$ cat src/rtl/pulse_seq_ctrl.sv
// Counted stimulus sequencer: rep_num pulses of pw_us width separated by gap_us lows
// on the latched channel mask, timed from a 1 us tick divided down from clk.
module pulse_seq_ctrl #(
    parameter int unsigned CNT_1US = 50,
    parameter int unsigned CH_W    = 4
) (
    input  logic            clk,
    input  logic            rst_n,
    input  logic            start,
    input  logic            abort,
    input  logic [CH_W-1:0] ch_sel,
    input  logic [15:0]     pw_us,
    input  logic [15:0]     gap_us,
    input  logic [7:0]      rep_num,
    output logic [CH_W-1:0] pulse_out,
    output logic            busy,
    output logic            done,
    output logic            aborted,
    output logic [7:0]      rep_cnt
);
    localparam int unsigned US_W   = 16;
    localparam int unsigned REP_W  = 8;
    localparam int unsigned REPC_W = REP_W + 1;
    localparam int unsigned DIV_W  = (CNT_1US > 1) ? $clog2(CNT_1US) : 1;

    typedef enum logic [1:0] {
        IDLE  = 2'd0,
        PULSE = 2'd1,
        GAP   = 2'd2,
        DONE  = 2'd3
    } state_e;

    state_e            state_q;
    state_e            state_d;
    logic [CH_W-1:0]   ch_q;
    logic [US_W-1:0]   pw_q;
    logic [US_W-1:0]   gap_q;
    logic [REP_W-1:0]  rep_num_q;
    logic [DIV_W-1:0]  cnt_div;
    logic [US_W-1:0]   us_cnt;

    logic              go;
    logic              tick;
    logic              pulse_end;
    logic              gap_end;
    logic              last_rep;

    logic [CH_W-1:0]   pulse_d;
    logic              busy_d;
    logic              done_d;
    logic              aborted_d;

    assign go        = (state_q == IDLE) && start;
    assign tick      = (cnt_div == DIV_W'(CNT_1US - 1));
    assign pulse_end = (state_q == PULSE) && tick && (us_cnt == pw_q - US_W'(1));
    assign gap_end   = (state_q == GAP) && tick && (us_cnt == gap_q - US_W'(1));
    assign last_rep  = ({1'b0, rep_cnt} + REPC_W'(1)) == {1'b0, rep_num_q};

    always_ff @(posedge clk or negedge rst_n) begin
        if (!rst_n) begin
            state_q <= IDLE;
        end else begin
            state_q <= state_d;
        end
    end

    // Abort takes priority over every phase completion.
    always_comb begin
        state_d = state_q;
        unique case (state_q)
            IDLE: begin
                if (start) begin
                    state_d = (rep_num == REP_W'(0)) ? DONE : PULSE;
                end
            end
            PULSE: begin
                if (abort) begin
                    state_d = IDLE;
                end else if (pulse_end) begin
                    state_d = last_rep ? DONE : GAP;
                end
            end
            GAP: begin
                if (abort) begin
                    state_d = IDLE;
                end else if (gap_end) begin
                    state_d = PULSE;
                end
            end
            DONE: begin
                state_d = IDLE;
            end
            default: begin
                state_d = IDLE;
            end
        endcase
    end

    // Next values of the registered outputs, derived from the upcoming state.
    always_comb begin
        pulse_d   = '0;
        busy_d    = (state_d != IDLE);
        done_d    = (state_d == DONE);
        aborted_d = abort && (state_q != IDLE);
        if (state_d == PULSE) begin
            pulse_d = go ? ch_sel : ch_q;
        end
    end

    always_ff @(posedge clk or negedge rst_n) begin
        if (!rst_n) begin
            pulse_out <= '0;
            busy      <= 1'b0;
            done      <= 1'b0;
            aborted   <= 1'b0;
        end else begin
            pulse_out <= pulse_d;
            busy      <= busy_d;
            done      <= done_d;
            aborted   <= aborted_d;
        end
    end

    // Config latch, completed-pulse count, and per-phase us timing (restarts on every state entry).
    always_ff @(posedge clk or negedge rst_n) begin
        if (!rst_n) begin
            ch_q      <= '0;
            pw_q      <= '0;
            gap_q     <= '0;
            rep_num_q <= '0;
            rep_cnt   <= '0;
            cnt_div   <= '0;
            us_cnt    <= '0;
        end else begin
            if (go) begin
                ch_q      <= ch_sel;
                pw_q      <= (pw_us == US_W'(0)) ? US_W'(1) : pw_us;
                gap_q     <= (gap_us == US_W'(0)) ? US_W'(1) : gap_us;
                rep_num_q <= rep_num;
                rep_cnt   <= '0;
            end else if (pulse_end && !abort) begin
                rep_cnt <= rep_cnt + REP_W'(1);
            end

            if ((state_d != state_q) || (state_q == IDLE)) begin
                cnt_div <= '0;
                us_cnt  <= '0;
            end else if (tick) begin
                cnt_div <= '0;
                us_cnt  <= us_cnt + US_W'(1);
            end else begin
                cnt_div <= cnt_div + DIV_W'(1);
            end
        end
    end

endmodule

$ cat config.mk
export PLATFORM = ihp-sg13g2
export DESIGN_NAME = pulse_seq_ctrl
export DESIGN_NICKNAME = d
export VERILOG_FILES = /design/src/rtl/pulse_seq_ctrl.sv
export SDC_FILE = /design/constraint.sdc
export NUM_CORES = 1
export LEC_CHECK = 0
export BUFFER_PORTS_ARGS = -buffer_cell sg13g2_buf_4
export CAP_MARGIN = 0
export CORE_AREA = 24 24 183 147
export DETAILED_ROUTE_END_ITERATION = 16
export DIE_AREA = 0 0 207 171
export GPL_TIMING_DRIVEN = 0
export PLACE_DENSITY = 0.7
export SYNTH_ARGS = -nofsm -noshare
export SYNTH_HDL_FRONTEND = slang
export SYNTH_SLANG_ARGS = --single-unit
$ cat constraint.sdc
create_clock -name clk -period 2.39 [get_ports clk]
set_clock_uncertainty 0.1 [all_clocks]
set_input_delay 0.478 -clock clk [delete_from_list [all_inputs] [get_ports clk]]
set_output_delay 0.478 -clock clk [all_outputs]
set_load 0.005 [all_outputs]
* Yosys cells after proc, flatten, opt, wreduce, memory -nomap -nowiden
Index checks and enable logic that the tools add are counted.
** Word-level totals
- Input bits :: 48
- Output and inout port bits :: 15
- Word-level logic and storage cells :: 63
- Flip-flop bits (word level) :: 83
** Operators by class
- Add/subtract/negate cells :: 6
- Mux-type cells :: 18
- Equality and inequality tests :: 10
- Reduce and logical (&&, ||, !) cells :: 17
** Operator list (number)
- 16-bit two-way mux :: 4
- 16-bit equality test :: 2
- 16-bit zero test :: 2
- 16-bit by 1-bit subtractor with 16-bit output, second input constant :: 2
- 16-bit by 1-bit adder with 16-bit output, second input constant :: 1
- 8-bit two-way mux :: 2
- 2-bit two-way mux :: 6
- 6-bit two-way mux :: 2
- 8-bit by 1-bit adder with 9-bit output, second input constant :: 1
- 9-bit by 8-bit equality test with 1-bit output :: 1
- 8-bit by 1-bit adder with 8-bit output, second input constant :: 1
- 8-bit zero test :: 1
- 4-bit two-way mux :: 2
- 2-bit one-hot mux with 4 select lines :: 1
- 2-bit nonzero test :: 4
- 1-bit logical AND :: 7
- 6-bit by 1-bit adder with 6-bit output, second input constant :: 1
- 2-bit equality test, second input constant :: 3
- 6-bit equality test, second input constant :: 1
- 2-bit by 1-bit equality test with 1-bit output, second input constant :: 2
- 2-bit zero test :: 1
- 2-bit != test :: 1
- 1-bit zero test :: 1
- 1-bit logical OR :: 1
- 1-bit two-way mux :: 1

* Depth between registers and ports, before layout
Gate-level depths: netlist of run 1.
- Depth after elaboration :: 9
- Gate-level depth with buffers :: 13
- Mapped depth without buffers :: 8

* Worst setup path after synthesis of run 1
OpenSTA, ideal clock, no wires.
- Path type :: flip-flop to flip-flop
- Start point :: register pw_q[1]
- End point :: register us_cnt[0]
- Period minus slack after synthesis :: 1892 ps
- Data arrival time :: 1659 ps
- Required time :: 2157 ps
- Setup slack :: 498 ps
- Stages on the path, launching flop included :: 14
- Buffers on the path :: 5
- Library setup time :: 133 ps
- Cells stage by stage :: dfrbpq_1 buf_8 nor4_2 and4_1 buf_8 mux2_1 nor4_1 and4_1 buf_4 a21oi_1 a22oi_1 buf_4 buf_8 nor4_2
** Between the ends
- Word-level cells in the longest chain between the ends :: 9
- Elaborated cells on any way between the ends :: 10
- Those cells by class :: add/sub (1); eq/ne (2); mux (4); reduce/logical (3)
** Ends and longest elaborated chain
- start, declared :: line 36 : logic [US_W-1:0] pw_q;
- start signal, assigned :: line 137 : pw_q <= (pw_us == US_W'(0)) ? US_W'(1) : pw_us;
- 16-bit by 1-bit subtractor with 16-bit output (*) :: line 55 : assign pulse_end = (state_q == PULSE) && tick && (us_cnt == pw_q - US_W'(1));
- 16-bit equality test (*) :: line 55
- 1-bit logical AND (*) :: line 55
- 2-bit two-way mux (*) :: line 79 : end else if (pulse_end) begin
- 2-bit two-way mux (*) :: line 77 : if (abort) begin
- 2-bit one-hot mux with 4 select lines (*) :: line 70 : unique case (state_q)
- 2-bit != test (*) :: line 145 : if ((state_d != state_q) || (state_q == IDLE)) begin
- 1-bit logical OR (*) :: line 145
- 16-bit two-way mux / 2-bit nonzero test (equally long branches)
- end signal, assigned :: line 150 : us_cnt <= us_cnt + US_W'(1);
- end, declared :: line 40 : logic [US_W-1:0] us_cnt;
Mark *: on every way between the ends. The rest lies on a longest branch, timed or not.
A chain may end at the register's enable or synchronous reset.

* Worst setup path after layout of run 1
- Start point :: register pw_q[1]
- End point :: register us_cnt[2]
The elaborated chain is that of the path after synthesis.

==> impl_metrics.tcl, run 1 <==
set metrics [dict create \
    outcome "complete, but fails checks" \
    violations "max-fanout violations" \
    clock_path_buffers 2 \
    ff2ff_setup_slack_ns 0.16 \
    antenna_found_initial 0 \
    critPathSlowestCell "and4_1" \
    clock.fmax_mhz 448 \
    worstSetupEndpointType "register" \
    placedCellCount 625 \
    via_per_inst 6.51 \
    wl_um 20400 \
    root_buffer "buf_8" \
    top_level_ports 63 \
    hold_buffers 0 \
    dieArea_um2 35400 \
    gp_congestion 0.496 \
    drv_cap 0 \
    syn_avg_cell_area_um2 17.6 \
    htree_levels 4 \
    synthCells 531 \
    synth_warnings 1 \
    diodes 0 \
    holdCritStartpoint "ch_q[3]$_DFF_PN0_" \
    switching_share_pct 20.4 \
    hpwlAfterDp_um 16000 \
    r2r-start "pw_q[1]$_DFFE_PN0P_" \
    dpl-instance-area_um2 10500 \
    synth_top_area_cell "dfrbpq_1" \
    fin_setup_tns_ns 0 \
    clock_sinks 83 \
    drc 0 \
    min_period_ns 2.23 \
    nets 696 \
    netlist_area_um2 9340 \
    post-route-cell-area_um2 11400 \
    die_h_um 171 \
    switching_power_uw 888 \
    die_w_um 207 \
    grt-ovfl-total 0 \
    clock_latency_ns 0.30 \
    hp-class "reg -> reg" \
    n_tap_cell 0 \
    grt_pass1_wl_um 31700 \
    worst_slack_ns 0.156 \
    rsz0062_at_grt "no" \
    syn_nets 579 \
    yosys.area.top_type_share_pct 43.5 \
    cts_tree "done" \
    cp_slowest_stage_delay_ns 0.22 \
    drive_above_1_share_pct 20.0 \
    numPortBuffers 61 \
    powerDensity_nw_per_um2 383 \
    core-area_um2 18600 \
    crit_path_start "pw_q[1]$_DFFE_PN0P_" \
    maxSlewHeadroom_pct 86.1 \
    grt_max_degree 17 \
    cp_cell_sequence "buf_8 -> nor4_2 -> and4_1 -> buf_8 -> mux2_1 -> nor4_2 -> and4_1 -> buf_4 -> a21oi_1 -> a22oi_1 -> buf_4 -> buf_8 -> buf_4 -> nor4_2" \
    power_mw 4.36 \
    slew_viol_final 0 \
    synth_area_leaders "dfrbpq_1 (44%), mux2_1 (9.3%), nor4_2 (5.4%), xnor2_1 (4.0%), xor2_1 (3.9%)" \
    layout.cells.non_filler 659 \
    ys_ff_latch 83 \
    ant_nets 0 \
    numCtsBuffers 17 \
    cp_data_arrival_time_ns 2.30 \
    drt_pre_antenna_iters 4 \
    period_share_pct 93.5 \
    wl_per_cell_um 31.0 \
    worstPathRequired_ns 2.46 \
    drt_iter0_drc 294 \
    startpoint_type "register" \
    combPwrFrac_pct 15.1 \
    seqPwrFrac_pct 50.6 \
    grt_usage_pct 8.03 \
    crit_fanout 8 \
    p_leak_nw 538 \
    initial_core_util_pct 50.2 \
    clkPwrFrac_pct 34.3 \
    synth_cell_types 31 \
    grt_pass1_vias 4480 \
    peakVddDrop_uv 6740 \
    area.growth.synth_to_final_pct 21.6 \
    cts.reportedPaths.clkPinSlew_ns 0.03 \
    setup_viol 0 \
    p_int_mw 3.47 \
    ys_seq_area_share_pct 43.5 \
    dr_total_vias 4288 \
    drv_fanout 1 \
    hold_violations 0 \
    pre_cts_ws_ns -0.133 \
    tightest_slew_ns 0.349 \
    crit_type "reg -> reg" \
    rows 31 \
]
## synth_stat cells (all sizes together)
cell type and instances:
nand2 34, xnor2 26, nor4 44, nor2 20, nor2b 17, nand2b 16
or3 5, and2 11, a22oi 4, nor3 19, a21o 4, a21oi 6
nand4 21, xor2 25, o21ai 25, buf 49, dfrbpq 83, nand3 23
a221oi 6, and4 5, nand3b 6, inv 16, or2 6, mux2 48
and3 8, or4 4
## layer usage
layer	vias to the layer above	wire [um]	global-route usage, %
Metal4	2	632	0
Metal5	-	30	0
Metal3	109	9140	12.9
Metal2	1977	10600	20.0
Metal1	2200	-	-
## critical path, delay by kind of cell, from the launching register on
family,cells,cell delay [ns]
buffers and inverters,6,0.63
AOI/OAI and AO/OA,2,0.17
muxes,1,0.18
and+or+nand+nor,5,0.85
DFF,1,0.18
## what timing repair did
action,in CTS,in global routing
pin swaps,2,4
resized for setup,4,7
setup buffers,3,1
setup endpoints to repair,19,25
## cell type report
| cell class | instances | area, um^2 |
|---|---|---|
| Fill cell | 929 | 7250 |
| Clock buffer | 17 | 749 |
| Inverter | 16 | 87.1 |
| Sequential cell | 83 | 4070 |
| Buffer | 49 | 557 |
| Multi-Input combinational cell | 383 | 4650 |
| Clock inverter | 13 | 70.8 |
| Timing Repair Buffer | 98 | 1180 |
## power groups by stage
stage	clock, mW	combinational [mW]	sequential, mW
final	1.49	0.656	2.21
after floorplan	0	0.443	2.19
after global routing	1.57	0.714	2.22
after detailed placement	0	0.636	2.22
after global placement	0	0.592	2.21
after CTS	1.51	0.644	2.20
## metrics by stage
stage          util (%)  hold slack, ns
6_report           61.0           0.221
5_1_grt            61.0           0.229
4_1_cts            60.8           0.221
3_5_place_dp       56.2           0.211
3_3_place_gp       54.9           0.210
2_1_floorplan         -           0.200
## registers in the layout, indices dropped and copies added (netlist names)
| register | cells |
|---|---|
| rep_num_q | 8 |
| us_cnt | 16 |
| done | 1 |
| pw_q | 16 |
| busy | 1 |
| pulse_out | 4 |
| ch_q | 4 |
| cnt_div | 6 |
| aborted | 1 |
| state_q | 2 |
| gap_q | 16 |
| rep_cnt | 8 |
## cell usage in the layout (no fill, tap or decap), types with 8 or more instances in the layout
master	count
dfrbpq_1	83
buf_4	70
buf_1	58
mux2_1	48
nand2_1	33
inv_1	29
xnor2_1	26
o21ai_1	25
xor2_1	25
nor4_2	24
nand3_1	23
nand4_1	21
nor2_1	20
nor4_1	20
nor3_1	18
nor2b_1	17
nand2b_1	16
buf_16	16
and2_1	11
buf_8	10
buf_2	10
and3_1	8
## final timing paths
path | cells past startpoint | to
max | 14 | us_cnt[2]$_DFFE_PN0P_
min | 1 | ch_q[3]$_DFF_PN0_
max reg2reg | 14 | us_cnt[2]$_DFFE_PN0P_
min reg2reg | 1 | ch_q[3]$_DFF_PN0_
max in group asynchronous | 5 | us_cnt[0]$_DFFE_PN0P_
min in group asynchronous | 2 | us_cnt[13]$_DFFE_PN0P_
## logic make-up (layout without fill, tap and decap cells)
family,count (synthesis),after routing,share of synthesized area [%]
mux,48,48,9.32
xor+xnor,51,51,7.92
buf+inv,65,193,6.89
flops,83,83,43.5
simple gates,239,239,27.4
compound gates,45,45,4.95
(Power assumes the default switching activity.)
==> run 2: changes to the inputs <==
Settings changed: MAX_ROUTING_LAYER set to Metal4, PLACE_DENSITY 0.7 to 0.73.
Clock period 2.39 ns to 2.05 ns, I/O delays scaled along.
==> impl_metrics.tcl, run 2 (synthesized netlist as in run 1, its figures left out) <==
set metrics [dict create \
    nets 712 \
    crit_type "reg -> reg" \
    peakVddDrop_uv 5390 \
    grt_max_degree 17 \
    hpwlAfterDp_um 16000 \
    rsz0062_at_grt "yes" \
    clock_sinks 83 \
    grt_pass1_wl_um 32300 \
    dr_total_vias 4402 \
    worstPathRequired_ns 2.12 \
    wl_um 21000 \
    cts.reportedPaths.clkPinSlew_ns 0.03 \
    period_share_pct 99.3 \
    grtUsagemetal2_pct 20.0 \
    drt_pre_antenna_iters 4 \
    powerDensity_nw_per_um2 438 \
    drv_fanout 1 \
    core-area_um2 18600 \
    wl_per_cell_um 31.1 \
    numCtsBuffers 17 \
    initial_core_util_pct 50.2 \
    top_usage_layer "Metal2" \
    gr-usage-metal4_pct 0.101 \
    ff2ff_setup_slack_ns 0.01 \
    diodes 0 \
    ant_nets 0 \
    maxSlewHeadroom_pct 86.2 \
    die_h_um 171 \
    violations "max-fanout violations" \
    cts_tree "done" \
    hp-class "in -> reg" \
    regToRegEndpoint "us_cnt[3]$_DFFE_PN0P_" \
    via_per_inst 6.52 \
    dieArea_um2 35400 \
    antenna_found_initial 0 \
    use_metal3_pct 13.3 \
    crit_path_end "us_cnt[3]$_DFFE_PN0P_" \
    cp_data_arrival_time_ns 2.10 \
    rows 31 \
    grt-ovfl-total 0 \
    setup_viol 0 \
    worstSetupEndpointType "register" \
    layout.cells.non_filler 675 \
    clock_latency_ns 0.30 \
    drt_iter0_drc 275 \
    n_tap_cell 0 \
    clock.fmax_mhz 491 \
    numPortBuffers 61 \
    fillCellCount 898 \
    clock_path_buffers 2 \
    die_w_um 207 \
    area.growth.synth_to_final_pct 24.8 \
    grt_usage_pct 11.3 \
    startpoint_type "register" \
    crit_fanout 8 \
    r2r-start "pw_q[5]$_DFFE_PN0P_" \
    final_cell_mix "dfrbpq_1 (79), buf_1 (71), buf_4 (66), mux2_1 (48), nand2_1 (32)" \
    slew_viol_final 0 \
    outcome "complete, but fails checks" \
    layout_commonest_cell "dfrbpq_1" \
    crit_path_start "pw_q[5]$_DFFE_PN0P_" \
    drive_above_1_share_pct 21.3 \
    drv_cap 0 \
    gp_congestion 0.585 \
    min_period_ns 2.04 \
    post-route-cell-area_um2 11700 \
    hold_violations 0 \
    top_level_ports 63 \
    root_buffer "buf_8" \
    grt_pass1_vias 4636 \
    drc 0 \
    dpl-instance-area_um2 10500 \
    reg2reg_depth 12 \
    placedCellCount 624 \
    htree_levels 4 \
    p_leak_nw 530 \
    reg_top3 "gap_q x16, pw_q x16, us_cnt x16" \
    tightest_slew_ns 0.346 \
]
-- run 2: cell type report --
type	count	area [um^2]	area share, %
Clock inverter	13	70.8	0.607
Buffer	44	475	4.08
Multi-Input combinational cell	383	4670	40.1
Inverter	16	87.1	0.747
Clock buffer	17	749	6.43
Timing Repair Buffer	119	1530	13.1
Sequential cell	83	4070	34.9
-- run 2: routing by layer --
metal	routed length [um]	vias to the layer above
Metal1	-	2231
Metal2	10900	2015
Metal3	9260	156
Metal4	812	0
Metal5	0	-
-- run 2: worst max-delay path, stage by stage (launching register included) --
cell	delay, ns
dfrbpq_1	0.16
buf_1	0.15
nor3_1	0.14
and4_2	0.22
mux2_1	0.21
nor4_2	0.16
and4_2	0.26
a21oi_2	0.07
a22oi_1	0.10
buf_4	0.13
buf_8	0.08
buf_16	0.08
nor4_2	0.04
-- run 2: power by group --
group | switching, mW | total (mW) | internal (mW)
logic | 0.367 | 0.791 | 0.423
clock network | 0.548 | 1.73 | 1.19
registers | 0.122 | 2.58 | 2.46
total | 1.04 | 5.10 | 4.07
-- run 2: metrics by stage --
| step | utilization [%] | setup WS, ns | hold slack [ns] | total power [mW] | setup TNS, ns |
|---|---|---|---|---|---|
| detailed placement | 56.2 | -0.479 | 0.215 | 3.32 | -11.14 |
| CTS | 62.2 | -0.00936 | 0.159 | 5.12 | -0.0703 |
| global route | 62.6 | -0.0958 | 0.161 | 5.29 | -1.96 |
| finish | 62.6 | 0.0140 | 0.179 | 5.10 | 0 |
| global placement | 54.9 | -0.165 | 0.210 | 3.27 | -4.33 |
| floorplan | - | 0.158 | 0.200 | 3.07 | 0 |
-- run 2: timing repair --
action                     in CTS  in global routing
hold buffers                    0                  0
gates resized for setup        24                 17
setup endpoints to repair      38                 35
pin swaps                       9                 17
setup buffers                  18                 10
-- run 2: worst min-delay path by stage --
stage                           start                    end  cells past startpoint
floorplan           ch_q[0]$_DFF_PN0_      ch_q[0]$_DFF_PN0_                      1
global placement    ch_q[1]$_DFF_PN0_      ch_q[1]$_DFF_PN0_                      1
detailed placement  ch_q[0]$_DFF_PN0_      ch_q[0]$_DFF_PN0_                      1
CTS                        gap_us[13]  gap_q[13]$_DFFE_PN0P_                      3
global route               gap_us[13]  gap_q[13]$_DFFE_PN0P_                      3
finish                     gap_us[13]  gap_q[13]$_DFFE_PN0P_                      3
==> run 3: changes to the inputs <==
Settings changed: CORE_AREA 24 24 183 147 to 24 24 177 142, DIE_AREA 0 0 207 171 to 0 0 201 166, PLACE_DENSITY 0.73 to 0.78.
==> impl_metrics.tcl, run 3 (synthesized netlist as in run 1, its figures left out) <==
set metrics [dict create \
    hold_violations 0 \
    power_mw 5.10 \
    clock_path_buffers 2 \
    dr_wl_metal3_um 8960 \
    dieArea_um2 33400 \
    cp_top_family "simple AND/OR/NAND/NOR gates" \
    clock_sinks 83 \
    wl_metal2_um 10500 \
    setup_viol 0 \
    gp_congestion 0.585 \
    tightest_slew_ns 0.310 \
    grt_max_degree 17 \
    rows 30 \
    clock_latency_ns 0.29 \
    drive_above_1_share_pct 22.3 \
    hold_buffers 0 \
    area.growth.synth_to_final_pct 25.5 \
    worstSetupEndpointType "register" \
    crit_type "reg -> reg" \
    diodes 0 \
    via_per_inst 6.54 \
    p_leak_nw 450 \
    drv_cap 0 \
    peakVddDrop_uv 6620 \
    crit_fanout 8 \
    cpMostUsedCell "buf_1" \
    powerDensity_nw_per_um2 435 \
    numPortBuffers 61 \
    initial_core_util_pct 54.0 \
    cts_tree "done" \
    final_cell_mix "dfrbpq_1 (78), buf_1 (75), buf_4 (68), mux2_1 (47), nand2_1 (31)" \
    fin_setup_tns_ns 0 \
    drc 0 \
    layout_commonest_cell "dfrbpq_1" \
    pre_cts_ws_ns -0.493 \
    grt-ovfl-total 0 \
    grt_pass1_wl_um 31300 \
    min_period_ns 2.04 \
    hp-class "in -> reg" \
    drt_pre_antenna_iters 4 \
    antenna_found_initial 0 \
    slew_viol_final 0 \
    hpwlAfterDp_um 15300 \
    clock.fmax_mhz 491 \
    reg_top3 "gap_q x16, pw_q x16, us_cnt x16" \
    numCtsBuffers 17 \
    metal4_length_um 681 \
    period_share_pct 99.4 \
    rsz0062_at_grt "yes" \
    drv_fanout 1 \
    ant_nets 0 \
    maxSlewHeadroom_pct 87.6 \
    crit_buf_inv 7 \
    startpoint_type "register" \
    grt_usage_pct 11.3 \
    htree_levels 4 \
    cp_cell_sequence "nor4_2 -> buf_1 -> buf_1 -> buf_1 -> buf_1 -> a22oi_1 -> or3_1 -> a22oi_1 -> and4_2 -> a21oi_2 -> a22oi_1 -> buf_4 -> buf_8 -> buf_16 -> nor4_2" \
    n_tap_cell 0 \
    holdWs_ns 0.179 \
    core-area_um2 17300 \
    worstPathRequired_ns 2.11 \
    wl_um 20200 \
    drt_iter0_drc 251 \
    cts.reportedPaths.clkPinSlew_ns 0.03 \
    grt_pass1_vias 4574 \
    cp_data_arrival_time_ns 2.10 \
    cp_slowest_stage_delay_ns 0.27 \
    dr_total_vias 4437 \
    worst_slack_ns 0.0113 \
    violations "max-fanout violations" \
    wl_per_cell_um 29.7 \
    die_w_um 201 \
    nets 715 \
    critPathSlowestCell "and4_2" \
    die_h_um 166 \
    top_level_ports 63 \
    root_buffer "buf_8" \
    outcome "complete, but fails checks" \
]
run 3: changes by cell type in the layout (fill, tap and decap cells not counted), sizes merged:
cell | before | now
buf | 180 | 183
run 3: final cells by class:
cell class | count | area [um^2]
clock buffers | 17 | 749
flip-flops and latches | 83 | 4080
plain buffers | 42 | 466
multi-input cells | 383 | 4720
inverters | 16 | 87.1
clock inverters | 13 | 70.8
fillers | 767 | 5580
repair buffers | 124 | 1560
run 3: path summary, 6_finish.rpt:
| check | startpoint | to | cells past startpoint | slack, ns |
|---|---|---|---|---|
| setup / recovery | pw_q[1]$_DFFE_PN0P_ | us_cnt[8]$_DFFE_PN0P_ | 15 | 0.01 |
| hold / removal | gap_us[13] | gap_q[13]$_DFFE_PN0P_ | 3 | 0.18 |
| setup reg to reg | pw_q[1]$_DFFE_PN0P_ | us_cnt[8]$_DFFE_PN0P_ | 15 | 0.01 |
| hold reg to reg | ch_q[1]$_DFF_PN0_ | ch_q[1]$_DFF_PN0_ | 1 | 0.22 |
| max in group asynchronous | rst_n | aborted$_DFF_PN0_ | 5 | 0.80 |
| min in group asynchronous | rst_n | state_q[1]$_DFF_PN0_ | 3 | 0.52 |
run 3: report_power, final:
part	switching, mW	internal, mW
Clock	0.538	1.19
Combinational	0.354	0.425
Sequential	0.133	2.46
Total	1.03	4.07
run 3: worst min-delay path: stages:
cell     delay, ns
buf_4         0.06
nand2_1       0.03
o21ai_1       0.04
run 3: stage by stage:
| step | utilization (%) | cells | cell area [um^2] |
|---|---|---|---|
| finish | 67.7 | 678 | 11700 |
| global route | 67.7 | 678 | 11700 |
| CTS | 66.4 | 665 | 11500 |
| detailed placement | 60.5 | 625 | 10500 |
| global placement | 59.1 | 592 | 10200 |
| floorplan | - | 531 | 9340 |
run 3: repair_timing:
action / 4_1_cts / 5_1_grt
pin swaps: 7 / 12
resized for setup: 26 / 22
hold endpoints to repair: 0 / 0
setup endpoints to repair: 38 / 34
setup buffers: 13 / 17
run 3: per-layer routing:
| layer | up-vias | GRT usage (%) | part of all wire, % |
|---|---|---|---|
| Metal5 | - | - | 0 |
| Metal4 | 0 | 0.182 | 3.4 |
| Metal3 | 154 | 13.4 | 44 |
| Metal2 | 2047 | 19.7 | 52 |
| Metal1 | 2236 | - | - |
